[src/rtl/uart_transmitter.sv]
// 8N1 serial transmitter with a one-byte holding buffer.
// A held byte follows the current frame with no idle gap on the line.
module uart_transmitter #(
   parameter int CLKS_PER_BIT = 104
) (
   input  logic       i_clk,
   input  logic       i_rst,
   input  logic [7:0] i_data,
   input  logic       i_valid,
   output logic       o_ready,
   output logic       o_tx,
   output logic       o_busy,
   output logic       o_done
);

   localparam int CW = $clog2(CLKS_PER_BIT);
   localparam logic [CW-1:0] LAST = CW'(CLKS_PER_BIT - 1);
   localparam logic [CW-1:0] PRE  = CW'(CLKS_PER_BIT - 2);

   typedef enum logic [1:0] {IDLE, START, DATA, STOP} state_t;

   state_t        state_q, state_d;
   logic [CW-1:0] cnt_q, cnt_d;
   logic [2:0]    idx_q, idx_d;
   logic [7:0]    shift_q, shift_d;
   logic [7:0]    hold_q, hold_d;
   logic          hold_full_q, hold_full_d;
   logic          tx_q, tx_d;
   logic          busy_q, busy_d;
   logic          done_q, done_d;
   logic          accept;
   logic          bit_end;
   logic          reload;

   assign o_ready = !hold_full_q && !i_rst;
   assign accept  = i_valid && o_ready;
   assign bit_end = (cnt_q == LAST);
   assign reload  = (state_q == STOP) && bit_end;

   always_comb begin
      state_d     = state_q;
      cnt_d       = bit_end ? '0 : cnt_q + 1'b1;
      idx_d       = idx_q;
      shift_d     = shift_q;
      hold_d      = hold_q;
      hold_full_d = hold_full_q;
      tx_d        = tx_q;
      busy_d      = busy_q;
      done_d      = 1'b0;
      unique case (state_q)
         IDLE: begin
            cnt_d = '0;
            if (accept) begin
               state_d = START;
               shift_d = i_data;
               tx_d    = 1'b0;
               busy_d  = 1'b1;
            end
         end
         START: begin
            if (bit_end) begin
               state_d = DATA;
               idx_d   = 3'd0;
               tx_d    = shift_q[0];
            end
         end
         DATA: begin
            if (bit_end) begin
               if (idx_q == 3'd7) begin
                  state_d = STOP;
                  tx_d    = 1'b1;
               end else begin
                  shift_d = {1'b0, shift_q[7:1]};
                  idx_d   = idx_q + 3'd1;
                  tx_d    = shift_q[1];
               end
            end
         end
         STOP: begin
            // pulse is registered, so raise it one cycle ahead
            done_d = (cnt_q == PRE);
            if (bit_end) begin
               if (hold_full_q) begin
                  state_d     = START;
                  shift_d     = hold_q;
                  hold_full_d = 1'b0;
                  tx_d        = 1'b0;
               end else if (accept) begin
                  state_d = START;
                  shift_d = i_data;
                  tx_d    = 1'b0;
               end else begin
                  state_d = IDLE;
                  busy_d  = 1'b0;
               end
            end
         end
         default: begin
            state_d = IDLE;
         end
      endcase
      if (accept && (state_q != IDLE) && !reload) begin
         hold_d      = i_data;
         hold_full_d = 1'b1;
      end
   end

   always_ff @(posedge i_clk) begin
      if (i_rst) begin
         state_q     <= IDLE;
         cnt_q       <= '0;
         idx_q       <= 3'd0;
         shift_q     <= 8'h00;
         hold_q      <= 8'h00;
         hold_full_q <= 1'b0;
         tx_q        <= 1'b1;
         busy_q      <= 1'b0;
         done_q      <= 1'b0;
      end else begin
         state_q     <= state_d;
         cnt_q       <= cnt_d;
         idx_q       <= idx_d;
         shift_q     <= shift_d;
         hold_q      <= hold_d;
         hold_full_q <= hold_full_d;
         tx_q        <= tx_d;
         busy_q      <= busy_d;
         done_q      <= done_d;
      end
   end

   assign o_tx   = tx_q;
   assign o_busy = busy_q;
   assign o_done = done_q;

endmodule

[config.mk]
export PLATFORM = ihp-sg13g2
export DESIGN_NAME = uart_transmitter
export DESIGN_NICKNAME = d
export VERILOG_FILES = /design/src/rtl/uart_transmitter.sv
export SDC_FILE = /design/constraint.sdc
export NUM_CORES = 1
export LEC_CHECK = 0
export ABC_CLOCK_PERIOD_IN_PS = 1300
export CAP_MARGIN = 20
export CORE_UTILIZATION = 50
export DETAILED_ROUTE_END_ITERATION = 10
export DONT_BUFFER_PORTS = 1
export GPL_TIMING_DRIVEN = 0
export PLACE_DENSITY = 0.8
export SYNTH_ARGS = -nofsm -noshare
export SYNTH_HDL_FRONTEND = slang
export SYNTH_SLANG_ARGS = --single-unit
[constraint.sdc]
create_clock -name i_clk -period 1.3 [get_ports i_clk]
set_clock_uncertainty 0.15 [all_clocks]
set_input_delay 0.195 -clock i_clk [delete_from_list [all_inputs] [get_ports i_clk]]
set_output_delay 0.195 -clock i_clk [all_outputs]
set_load 0.01 [all_outputs]
# Yosys cells after proc, flatten, opt, wreduce, memory -nomap -nowiden

Index checks and enable logic that the tools add are counted.

Register bits after elaboration: 32
Input bits: 11
Output and inout bits: 4

Reductions and logical operators: 23
$add $sub $neg: 2
Bitwise logic cells: 1
Muxes and demuxes: 33
Equality and inequality tests: 14

Operators with widths:

| operator              | count |
|---|---|
| $mux W8               | 5 |
| $pmux W8 S3           | 1 |
| $ne A2 B2 Y1 const B  | 8 |
| $mux W1               | 15 |
| $eq A7 B7 Y1 const B  | 2 |
| $mux W2               | 5 |
| $reduce_and A5 Y1     | 2 |
| $reduce_bool A2 Y1    | 5 |
| $mux W3               | 3 |
| $pmux W2 S4           | 1 |
| $reduce_and A4 Y1     | 2 |
| $add A7 B1 Y7 const B | 1 |
| $pmux W3 S2           | 1 |
| $logic_and A1 B1 Y1   | 5 |
| $eq A2 B2 Y1 const B  | 2 |
| $pmux W1 S4           | 1 |
| $add A3 B1 Y3 const B | 1 |
| $eq A3 B3 Y1 const B  | 1 |
| $logic_not A1 Y1      | 3 |
| $reduce_and A3 Y1     | 1 |
| $reduce_bool A3 Y1    | 1 |
| $reduce_or A3 Y1      | 1 |
| $eq A2 B1 Y1 const B  | 1 |
| $logic_not A2 Y1      | 1 |
| other kinds (4)       | 4 |

# Logic depth before layout (Yosys ltp)

Gate-level depths: netlist (run 1).

Depth after elaboration: 7
Depth in mapped cells: 8

# Worst setup path before layout (run 1)

Ideal clock, no wire load.

Kind: reg2reg
From: register cnt_q[0]
To: register hold_q[4]
Buffers on the path: 2
Clock period less this slack: 1.402 ns
Cell stages (with the launch flop): 8
Data arrival time: 1.130 ns
Path slack: -0.102 ns
Setup time: 0.122 ns
Cells stage by stage: dfrbpq_1 and3_1 buf_8 nand4_1 o21ai_1 buf_4 mux2_1 nor2b_1

Cells in the longest elaborated chain, start to end: 4

Ends and longest elaborated chain:

| element                | RTL line | text |
|---|---|---|
| start, declared        | 23       | `logic [CW-1:0] cnt_q, cnt_d;` |
| start signal, assigned | 121      | `cnt_q <= cnt_d;` |
| $eq A7 B7 Y1           | 37       | `assign bit_end = (cnt_q == LAST);` |
| $logic_and A1 B1 Y1    | 38       | `assign reload = (state_q == STOP) && bit_end;` |
| $logic_not A1 Y1       | 102      | `if (accept && (state_q != IDLE) && !reload) begin` |
| $logic_and A1 B1 Y1    | 102      |  |
| end signal, assigned   | 124      | `hold_q <= hold_d;` |
| end, declared          | 26       | `logic [7:0] hold_q, hold_d;` |

No other way between the ends.
A chain may end at the register's enable or synchronous reset.

# Worst setup path in the final report (run 1)

From: register cnt_q[0]
To: register hold_q[3]

The elaborated chain is that of the path after synthesis.

==> results.txt, run 1 <==
outcome: complete, no violations
max incr delay on CP: 190 ps
fin nets: 278
TritonCTS buffer count: 9
FILL cells: 319
Compound-Gate Fraction of Synth Area: 13.3%
syn_area_per_cell: 15.8 um^2
CTS H-tree lvls: 3
die width: 115 um
crit path from: cnt_q[0]
via count: 1503
Worst path top cell family by delay: simple AND/OR/NAND/NOR gates
Synth top area share: 48.4%
Top Metal Used: Metal4
fin crit period: 1290 ps
largest net degree at the start of global routing: 9
Req. time, crit path: 1270 ps
routability cong.: 0.454
Clk Latency, worst-skew pair: 220 ps
most frequent cells in the layout: tiehi, dfrbpq_1, nand3_1, buf_1, buf_4
Power per Cell Area: 529 nW/um^2
initial antenna violation count: 0
Tot Pwr: 2080 uW
worst path cell trace: and3_2 -> nand4_1 -> buf_4 -> o21ai_1 -> buf_4 -> mux2_1 -> nor2b_1
clock tree sinks: 32
xor and xnor area share after synthesis: 3.59%
Final WS setup: 9.04 ps
Syn Inst Count: 205
via/cell ratio: 5.55
Pins Over Slew Limit: 0
hold_sp: i_data[1]
VDD IR max: 0.00685 V
Synth Register Bits: 32
Final Instance Area: 3940 um^2
wirelength, routed: 5.73 mm
crit-path max FO: 8
Worst Hold Class: input pin to register
TritonCTS clock tree: done
HPWL after detailed placement: 3.96 mm
final critical-path share of the clock period: 99.3%
Area after DPL: 3530 um^2
Tot GR Track Use: 6.12%
Metal2 WL: 3.01 mm
Crit Reg-Reg Startpoint: cnt_q[0]
number of unique standard cell types used by synthesis: 29
Metal4 Wirelength: 237 um
leakage power: 0.151 uW
Bufs on Longest Clock Path: 2
Crit Path Category: register to register
Overflow after GRT: 0
Hold Path Stages: 2
WP buf/inv: 2
Starting Density: 53.4%
mux cell area share after synthesis: 4.48%
Place WS: -284 ps
share of cells above drive strength 1: 16.2%
Die ar.: 13300 um^2
# diodes: 0
f_max: 0.775 GHz
WL Metal3: 2.48 mm
Max Cap Viol: 0
Residual DRC: 0
slowest CP cell: dfrbpq_2
Simple-Gate Fraction of Synth Area: 23.4%
Tightest Pin Transition: 174 ps
# Taps: 0
Synth area leader: dfrbpq_1
chip height: 115 um
sequential share of the synthesized area: 48.4%
drt first pass iters: 4
arrival time at the worst endpoint: 1260 ps
CP Depth: 7
clock transition at the registers of the reported paths: 40 ps
WL per Instance: 21.1 um
Syn. warnings: 1
FP Rows: 20
Reg2Reg Depth: 7
slew margin rel.: 93.1%
number of global-route vias before repair: 1482
Post-Syn Area: 3240 um^2
critical path launch point type: register
PortBufs: 0
Routed Antenna Nets: 0
core area: 6060 um^2
final hold violation count: 0
largest family of logic cells by synthesized area: simple AND/OR/NAND/NOR gates
final setup vio count: 0
Worst setup EP type: register
commonest non-fill, non-tap cell in the layout: tiehi
I/O pin cnt: 15
initial DRC count: 111
RSZ-0062 raised after global routing: yes
first-pass GRT wire length: 8.98 mm
max-fanout violation count: 0
dominant cells by area after synthesis: dfrbpq_1, nand3_1, mux2_1
clock root cell: buf_4
Most common cell on crit path: buf_4
Layout area overhead: 21.6%
[layout make-up]
type / instances / area, um^2 / share of cell area, %
sequential: 32 / 1580 / 40.0
multi-input combinational: 142 / 1480 / 37.6
timing repair buffer: 23 / 274 / 6.96
tie: 32 / 232 / 5.90
clock buffer: 15 / 174 / 4.42
buffer: 11 / 112 / 2.86
inverter: 16 / 88.9 / 2.26
[worst paths after layout]
path / end / slack (ps)
max reg2reg: hold_q[3] / 9
min: hold_q[1] / 10
max: hold_q[3] / 9
min reg2reg: shift_q[7] / 150
[state kept, by name (all words and copies together), names as in the netlist]
signal       cells
o_done           1
cnt_q            7
shift_q          8
state_q          2
hold_full_q      1
hold_q           8
o_busy           1
o_tx             1
idx_q            3
[report_power, final]
| group | switching [uW] | internal [uW] |
|---|---|---|
| Sequential | 11.9 | 1370 |
| Combinational | 84.0 | 71.5 |
| Clock | 244 | 304 |
| Total | 340 | 1740 |
[layer usage]
layer   vias to the layer above  track usage [%]
Metal4                        0            0.105
Metal3                       45             9.01
Metal1                      813                -
Metal2                      645             16.3
Metal5                        -                0
[synth_stat cells]
| cell | instances |
|---|---|
| dfrbpq_1 | 32 |
| nand3_1 | 21 |
| nor2_1 | 17 |
| inv_1 | 16 |
| o21ai_1 | 15 |
| a21oi_1 | 14 |
| buf_1 | 12 |
| nor2b_1 | 11 |
| a21o_1 | 9 |
| nand2b_1 | 9 |
| mux2_1 | 8 |
| nand2_1 | 6 |
| nor3_1 | 4 |
| xnor2_1 | 4 |
| xor2_1 | 4 |
| a221oi_1 | 3 |
| nand4_1 | 3 |
| nor4_1 | 3 |
| and2_1 | 2 |
| and3_1 | 2 |
| and4_1 | 2 |
| a22oi_1 | 1 |
| buf_4 | 1 |
| buf_8 | 1 |
| nor2_2 | 1 |
| nor2b_2 | 1 |
| or2_1 | 1 |
| or3_1 | 1 |
| tiehi | 1 |
[stage by stage]
step | setup TNS, ps | hold slack, ps | utilization (%) | std cells
floorplan | -502 | 109 | - | 236
finish | 0 | 12.6 | 65.0 | 271
global route | -705 | 2.70 | 65.0 | 271
CTS | -393 | 4.60 | 63.6 | 268
detailed placement | -4510 | 129 | 58.2 | 244
global placement | -3470 | 121 | 57.2 | 236
[worst reg2reg max path, delay by kind of cell (launching register included)]
kind,cells,stage delay [ps]
compound gates,1,90
flops,1,190
mux,1,180
simple gates,3,320
buf+inv,2,260
[cell families after synthesis]
logic type	after synthesis
mux	8
buf+inv	30
compound gates	42
simple gates	84
other cells	1
xor+xnor	8
flops	32
[timing repair]
| action | CTS | global route |
|---|---|---|
| setup buffers | 10 | 3 |
| resized for setup | 16 | 19 |
| endpoints found under the setup margin | 28 | 23 |
| pin swaps | 4 | 5 |
| hold buffers | 1 | 1 |
| endpoints found under the hold margin | 1 | 1 |
Power figures use the tool's default switching activity.
==> inputs of run 2 (changes only) <==
MAX_ROUTING_LAYER = Metal4   (was unset)
==> results.txt, run 2 (synthesized netlist as in run 1, its figures left out) <==
clock transition at the registers of the reported paths: 40 ps
WL per Instance: 20.9 um
CTS H-tree lvls: 3
commonest non-fill, non-tap cell in the layout: tiehi
slew margin rel.: 93.0%
initial antenna violation count: 0
Most common cell on crit path: buf_4
arrival time at the worst endpoint: 1260 ps
final setup vio count: 0
Overflow after GRT: 0
clock tree sinks: 32
Metal2 WL: 2.86 mm
Clk Latency, worst-skew pair: 220 ps
Final WS setup: 9.09 ps
initial DRC count: 98
via/cell ratio: 5.59
max-fanout violation count: 0
Worst setup EP type: register
largest net degree at the start of global routing: 9
slowest CP cell: dfrbpq_2
Starting Density: 53.4%
PortBufs: 0
Bufs on Longest Clock Path: 2
Die ar.: 13300 um^2
Worst Hold Class: input pin to register
placed insts: 244
VDD IR max: 0.00684 V
Crit Path Category: register to register
outcome: complete, no violations
crit-path max FO: 8
RSZ-0062 raised after global routing: yes
number of global-route vias before repair: 1485
f_max: 0.775 GHz
die width: 115 um
Tot Pwr: 2080 uW
Residual DRC: 0
TritonCTS clock tree: done
Power per Cell Area: 529 nW/um^2
Tightest Pin Transition: 177 ps
max incr delay on CP: 190 ps
FP Rows: 20
Place WS: -284 ps
Metal4 Wirelength: 415 um
fin crit period: 1290 ps
Tot GR Track Use: 8.51%
share of cells above drive strength 1: 16.2%
Layout area overhead: 21.6%
core area: 6060 um^2
fin util: 65.0%
largest registers: hold_q: 8 flops, shift_q: 8 flops, cnt_q: 7 flops
Req. time, crit path: 1260 ps
Max Cap Viol: 0
leakage power: 0.151 uW
most frequent cells in the layout: tiehi, dfrbpq_1, nand3_1, buf_1, buf_4
wirelength, routed: 5.67 mm
TritonCTS buffer count: 9
fin nets: 278
routability cong.: 0.559
clock root cell: buf_4
I/O pin cnt: 15
chip height: 115 um
HPWL after detailed placement: 3.96 mm
critical path launch point type: register
drt first pass iters: 4
WL Metal3: 2.40 mm
via count: 1514
first-pass GRT wire length: 8.99 mm
Pins Over Slew Limit: 0
final cell count without fillers: 271
# Taps: 0
final hold violation count: 0
final critical-path share of the clock period: 99.3%
Routed Antenna Nets: 0
worst path cell trace: and3_2 -> nand4_1 -> buf_4 -> o21ai_1 -> buf_4 -> mux2_1 -> nor2b_1
# diodes: 0
-- run 2: cell counts in the layout (fill, tap and decap cells not counted) --
Identical to the previous run, type by type.
-- run 2: area by class of cell --
| class | instances | area (um^2) |
|---|---|---|
| Fill cell | 319 | 2120 |
| Sequential cell | 32 | 1580 |
| Tie cell | 32 | 232 |
| Timing Repair Buffer | 23 | 274 |
| Buffer | 11 | 112 |
| Inverter | 16 | 88.9 |
| Clock buffer | 15 | 174 |
| Multi-Input combinational cell | 142 | 1480 |
-- run 2: report_power, final --
part	total [uW]	internal, uW	switching (uW)
registers	1380	1370	11.9
clock network	547	304	243
logic	155	71.5	83.4
-- run 2: per-stage QoR --
step | hold WS (ps) | setup TNS, ps | area, um^2
6_report | 13.2 | 0 | 3940
5_1_grt | 4.35 | -719 | 3940
4_1_cts | 4.60 | -393 | 3860
3_5_place_dp | 129 | -4510 | 3530
3_3_place_gp | 121 | -3470 | 3470
2_1_floorplan | 109 | -502 | 3470
-- run 2: what timing repair did --
action / in CTS / in global routing
cloned: 0 / 0
pin swaps: 4 / 5
resized for setup: 16 / 19
hold buffers: 1 / 1
hold endpoints to repair: 1 / 1
setup buffers: 10 / 3
endpoints found under the setup margin: 28 / 22
-- run 2: path summary, 6_finish.rpt --
| path | from | to | slack (ps) | depth (start not counted) |
|---|---|---|---|---|
| worst min-delay path | i_data[1] | hold_q[1] | 10 | 2 |
| worst max-delay path | cnt_q[0] | hold_q[3] | 9 | 7 |
| worst min register to register | shift_q[7] | shift_q[7] | 150 | 2 |
| worst max register to register | cnt_q[0] | hold_q[3] | 9 | 7 |
-- run 2: worst max-delay path: cells and delay by family, from the launching register on --
family / cells / cell delay (ps)
flops: 1 / 190
buf+inv: 2 / 270
mux: 1 / 180
compound gates: 1 / 90
simple gates: 3 / 300
-- run 2: metal layers --
layer   global-route usage (%)  vias up  share of wire (%)
Metal3                    9.09       61                 42
Metal4                   0.105        0                7.3
Metal1                       -      814                  -
Metal2                    16.1      639                 50
Metal5                       -        -                  0
==> inputs of run 3 (changes only) <==
--- a/config.mk
+++ b/config.mk
@@ -8,4 +8,5 @@
 export ABC_CLOCK_PERIOD_IN_PS = 1300
 export CAP_MARGIN = 20
+export CORE_MARGIN = 22
 export CORE_UTILIZATION = 50
 export DETAILED_ROUTE_END_ITERATION = 10
==> constraint.sdc (replaced) <==
create_clock -name i_clk -period 1.3 [get_ports i_clk]
set_clock_uncertainty 0.15 [all_clocks]
set_input_delay 0.065 -clock i_clk [delete_from_list [all_inputs] [get_ports i_clk]]
set_output_delay 0.065 -clock i_clk [all_outputs]
set_load 0.01 [all_outputs]
==> results.txt, run 3 (synthesized netlist as in run 1, its figures left out) <==
Worst Hold Class: input pin to register
Crit Path Category: input pin to register
first-pass GRT wire length: 9.42 mm
# Taps: 0
Min-Delay Endpoint: o_tx
Crit Reg-Reg Startpoint: cnt_q[1]
RSZ-0062 raised after global routing: yes
fin util: 64.1%
Overflow after GRT: 0
CTS H-tree lvls: 3
Worst R2R End: hold_q[7]
routability cong.: 0.581
f_max: 0.757 GHz
Final Instance Area: 4080 um^2
failing checks: setup timing
Reg2Reg Depth: 7
chip height: 124 um
Layout area overhead: 25.9%
r2r setup slk: -10 ps
clock transition at the registers of the reported paths: 40 ps
Residual DRC: 0
commonest non-fill, non-tap cell in the layout: tiehi
largest net degree at the start of global routing: 9
# diodes: 0
outcome: complete, but fails checks
PortBufs: 0
Clk Latency, worst-skew pair: 220 ps
die width: 124 um
slew margin rel.: 86.6%
fin crit period: 1320 ps
Worst setup EP type: register
FP Rows: 21
most used routing layer: Metal2
leakage power: 0.165 uW
clock root cell: buf_4
Starting Density: 50.9%
Bufs on Longest Clock Path: 2
Metal3 GRT Util: 7.35%
most frequent cells in the layout: tiehi, dfrbpq_1, buf_1, nand3_1, nor2_1
TritonCTS clock tree: done
GR Util Metal2: 15.3%
Hold Path Stages: 5
share of cells above drive strength 1: 13.6%
Pins Over Slew Limit: 0
arrival time at the worst endpoint: 1270 ps
hold_sp: i_valid
wirelength, routed: 5.80 mm
via/cell ratio: 5.54
largest registers: hold_q: 8 flops, shift_q: 8 flops, cnt_q: 7 flops
final setup vio count: 7
TritonCTS buffer count: 9
Tightest Pin Transition: 337 ps
critical path launch point type: input pin
crit-path max FO: 8
Metal4 Track Usage GR: 0.243%
final critical-path share of the clock period: 102%
Routed Antenna Nets: 0
WL per Instance: 20.8 um
core area: 6360 um^2
via count: 1547
HPWL after detailed placement: 4.08 mm
initial antenna violation count: 0
clock tree sinks: 32
VDD IR max: 0.00778 V
Tot GR Track Use: 7.60%
number of global-route vias before repair: 1609
I/O pin cnt: 15
Req. time, crit path: 1250 ps
Max Cap Viol: 0
fin nets: 285
Area after DPL: 3530 um^2
initial DRC count: 117
FILL cells: 332
final hold violation count: 0
Final WS setup: -20.5 ps
max-fanout violation count: 0
drt first pass iters: 4
Power per Cell Area: 520 nW/um^2
Die ar.: 15500 um^2
==> run 3: power breakdown <==
group / internal, uW / total (uW) / switching [uW]
clock network: 313 / 559 / 246
logic: 91.0 / 180 / 89.1
registers: 1370 / 1380 / 13.1
==> run 3: cell type report <==
cell class | count | area [um^2] | area share [%]
tie | 32 | 232 | 5.69
timing repair buffer | 31 | 414 | 10.1
buffer | 10 | 111 | 2.71
sequential | 32 | 1580 | 38.7
multi-input combinational | 142 | 1480 | 36.2
clock buffer | 16 | 181 | 4.45
inverter | 16 | 88.9 | 2.18
==> run 3: per-stage QoR <==
stage,instances,hold slack [ps],setup TNS [ps],total power [uW],worst slack (ps)
6_report,279,42.3,-70.6,2120,-20.5
5_1_grt,279,83.0,-1030,2210,-81.4
4_1_cts,277,-107,-863,2110,-96.1
3_5_place_dp,244,52.6,-5110,1520,-332
3_3_place_gp,236,49.9,-4380,1510,-287
2_1_floorplan,236,33.5,-502,1490,-62.8
==> run 3: per-layer routing <==
layer | vias to the layer above | wire [um]
Metal2 | 670 | 3320
Metal5 | - | 0
Metal4 | 0 | 279
Metal1 | 832 | -
Metal3 | 45 | 2200
==> run 3: timing repair <==
action | 4_1_cts | 5_1_grt
cloned | 0 | 0
endpoints found under the setup margin | 28 | 24
hold buffers | 8 | 1
resized for setup | 13 | 18
pin swaps | 6 | 7
hold endpoints to repair | 19 | 2
setup buffers | 11 | 3
==> run 3: critical path, stage by stage <==
cell and delay (ps):
dlygate4sd3_1 400, nand2b_1 210, nor3_2 140, o21ai_1 100, buf_8 120, mux2_1 140, nor2b_1 100
==> run 3: how the worst max path moves through the flow <==
stage	end	slack (ps)	start
3_5_place_dp	shift_q[3]	-330	state_q[0]
2_1_floorplan	hold_q[4]	-60	cnt_q[0]
3_3_place_gp	hold_q[2]	-290	cnt_q[1]
5_1_grt	hold_q[7]	-80	cnt_q[1]
6_report	hold_q[7]	-20	i_valid
4_1_cts	hold_q[4]	-100	cnt_q[1]
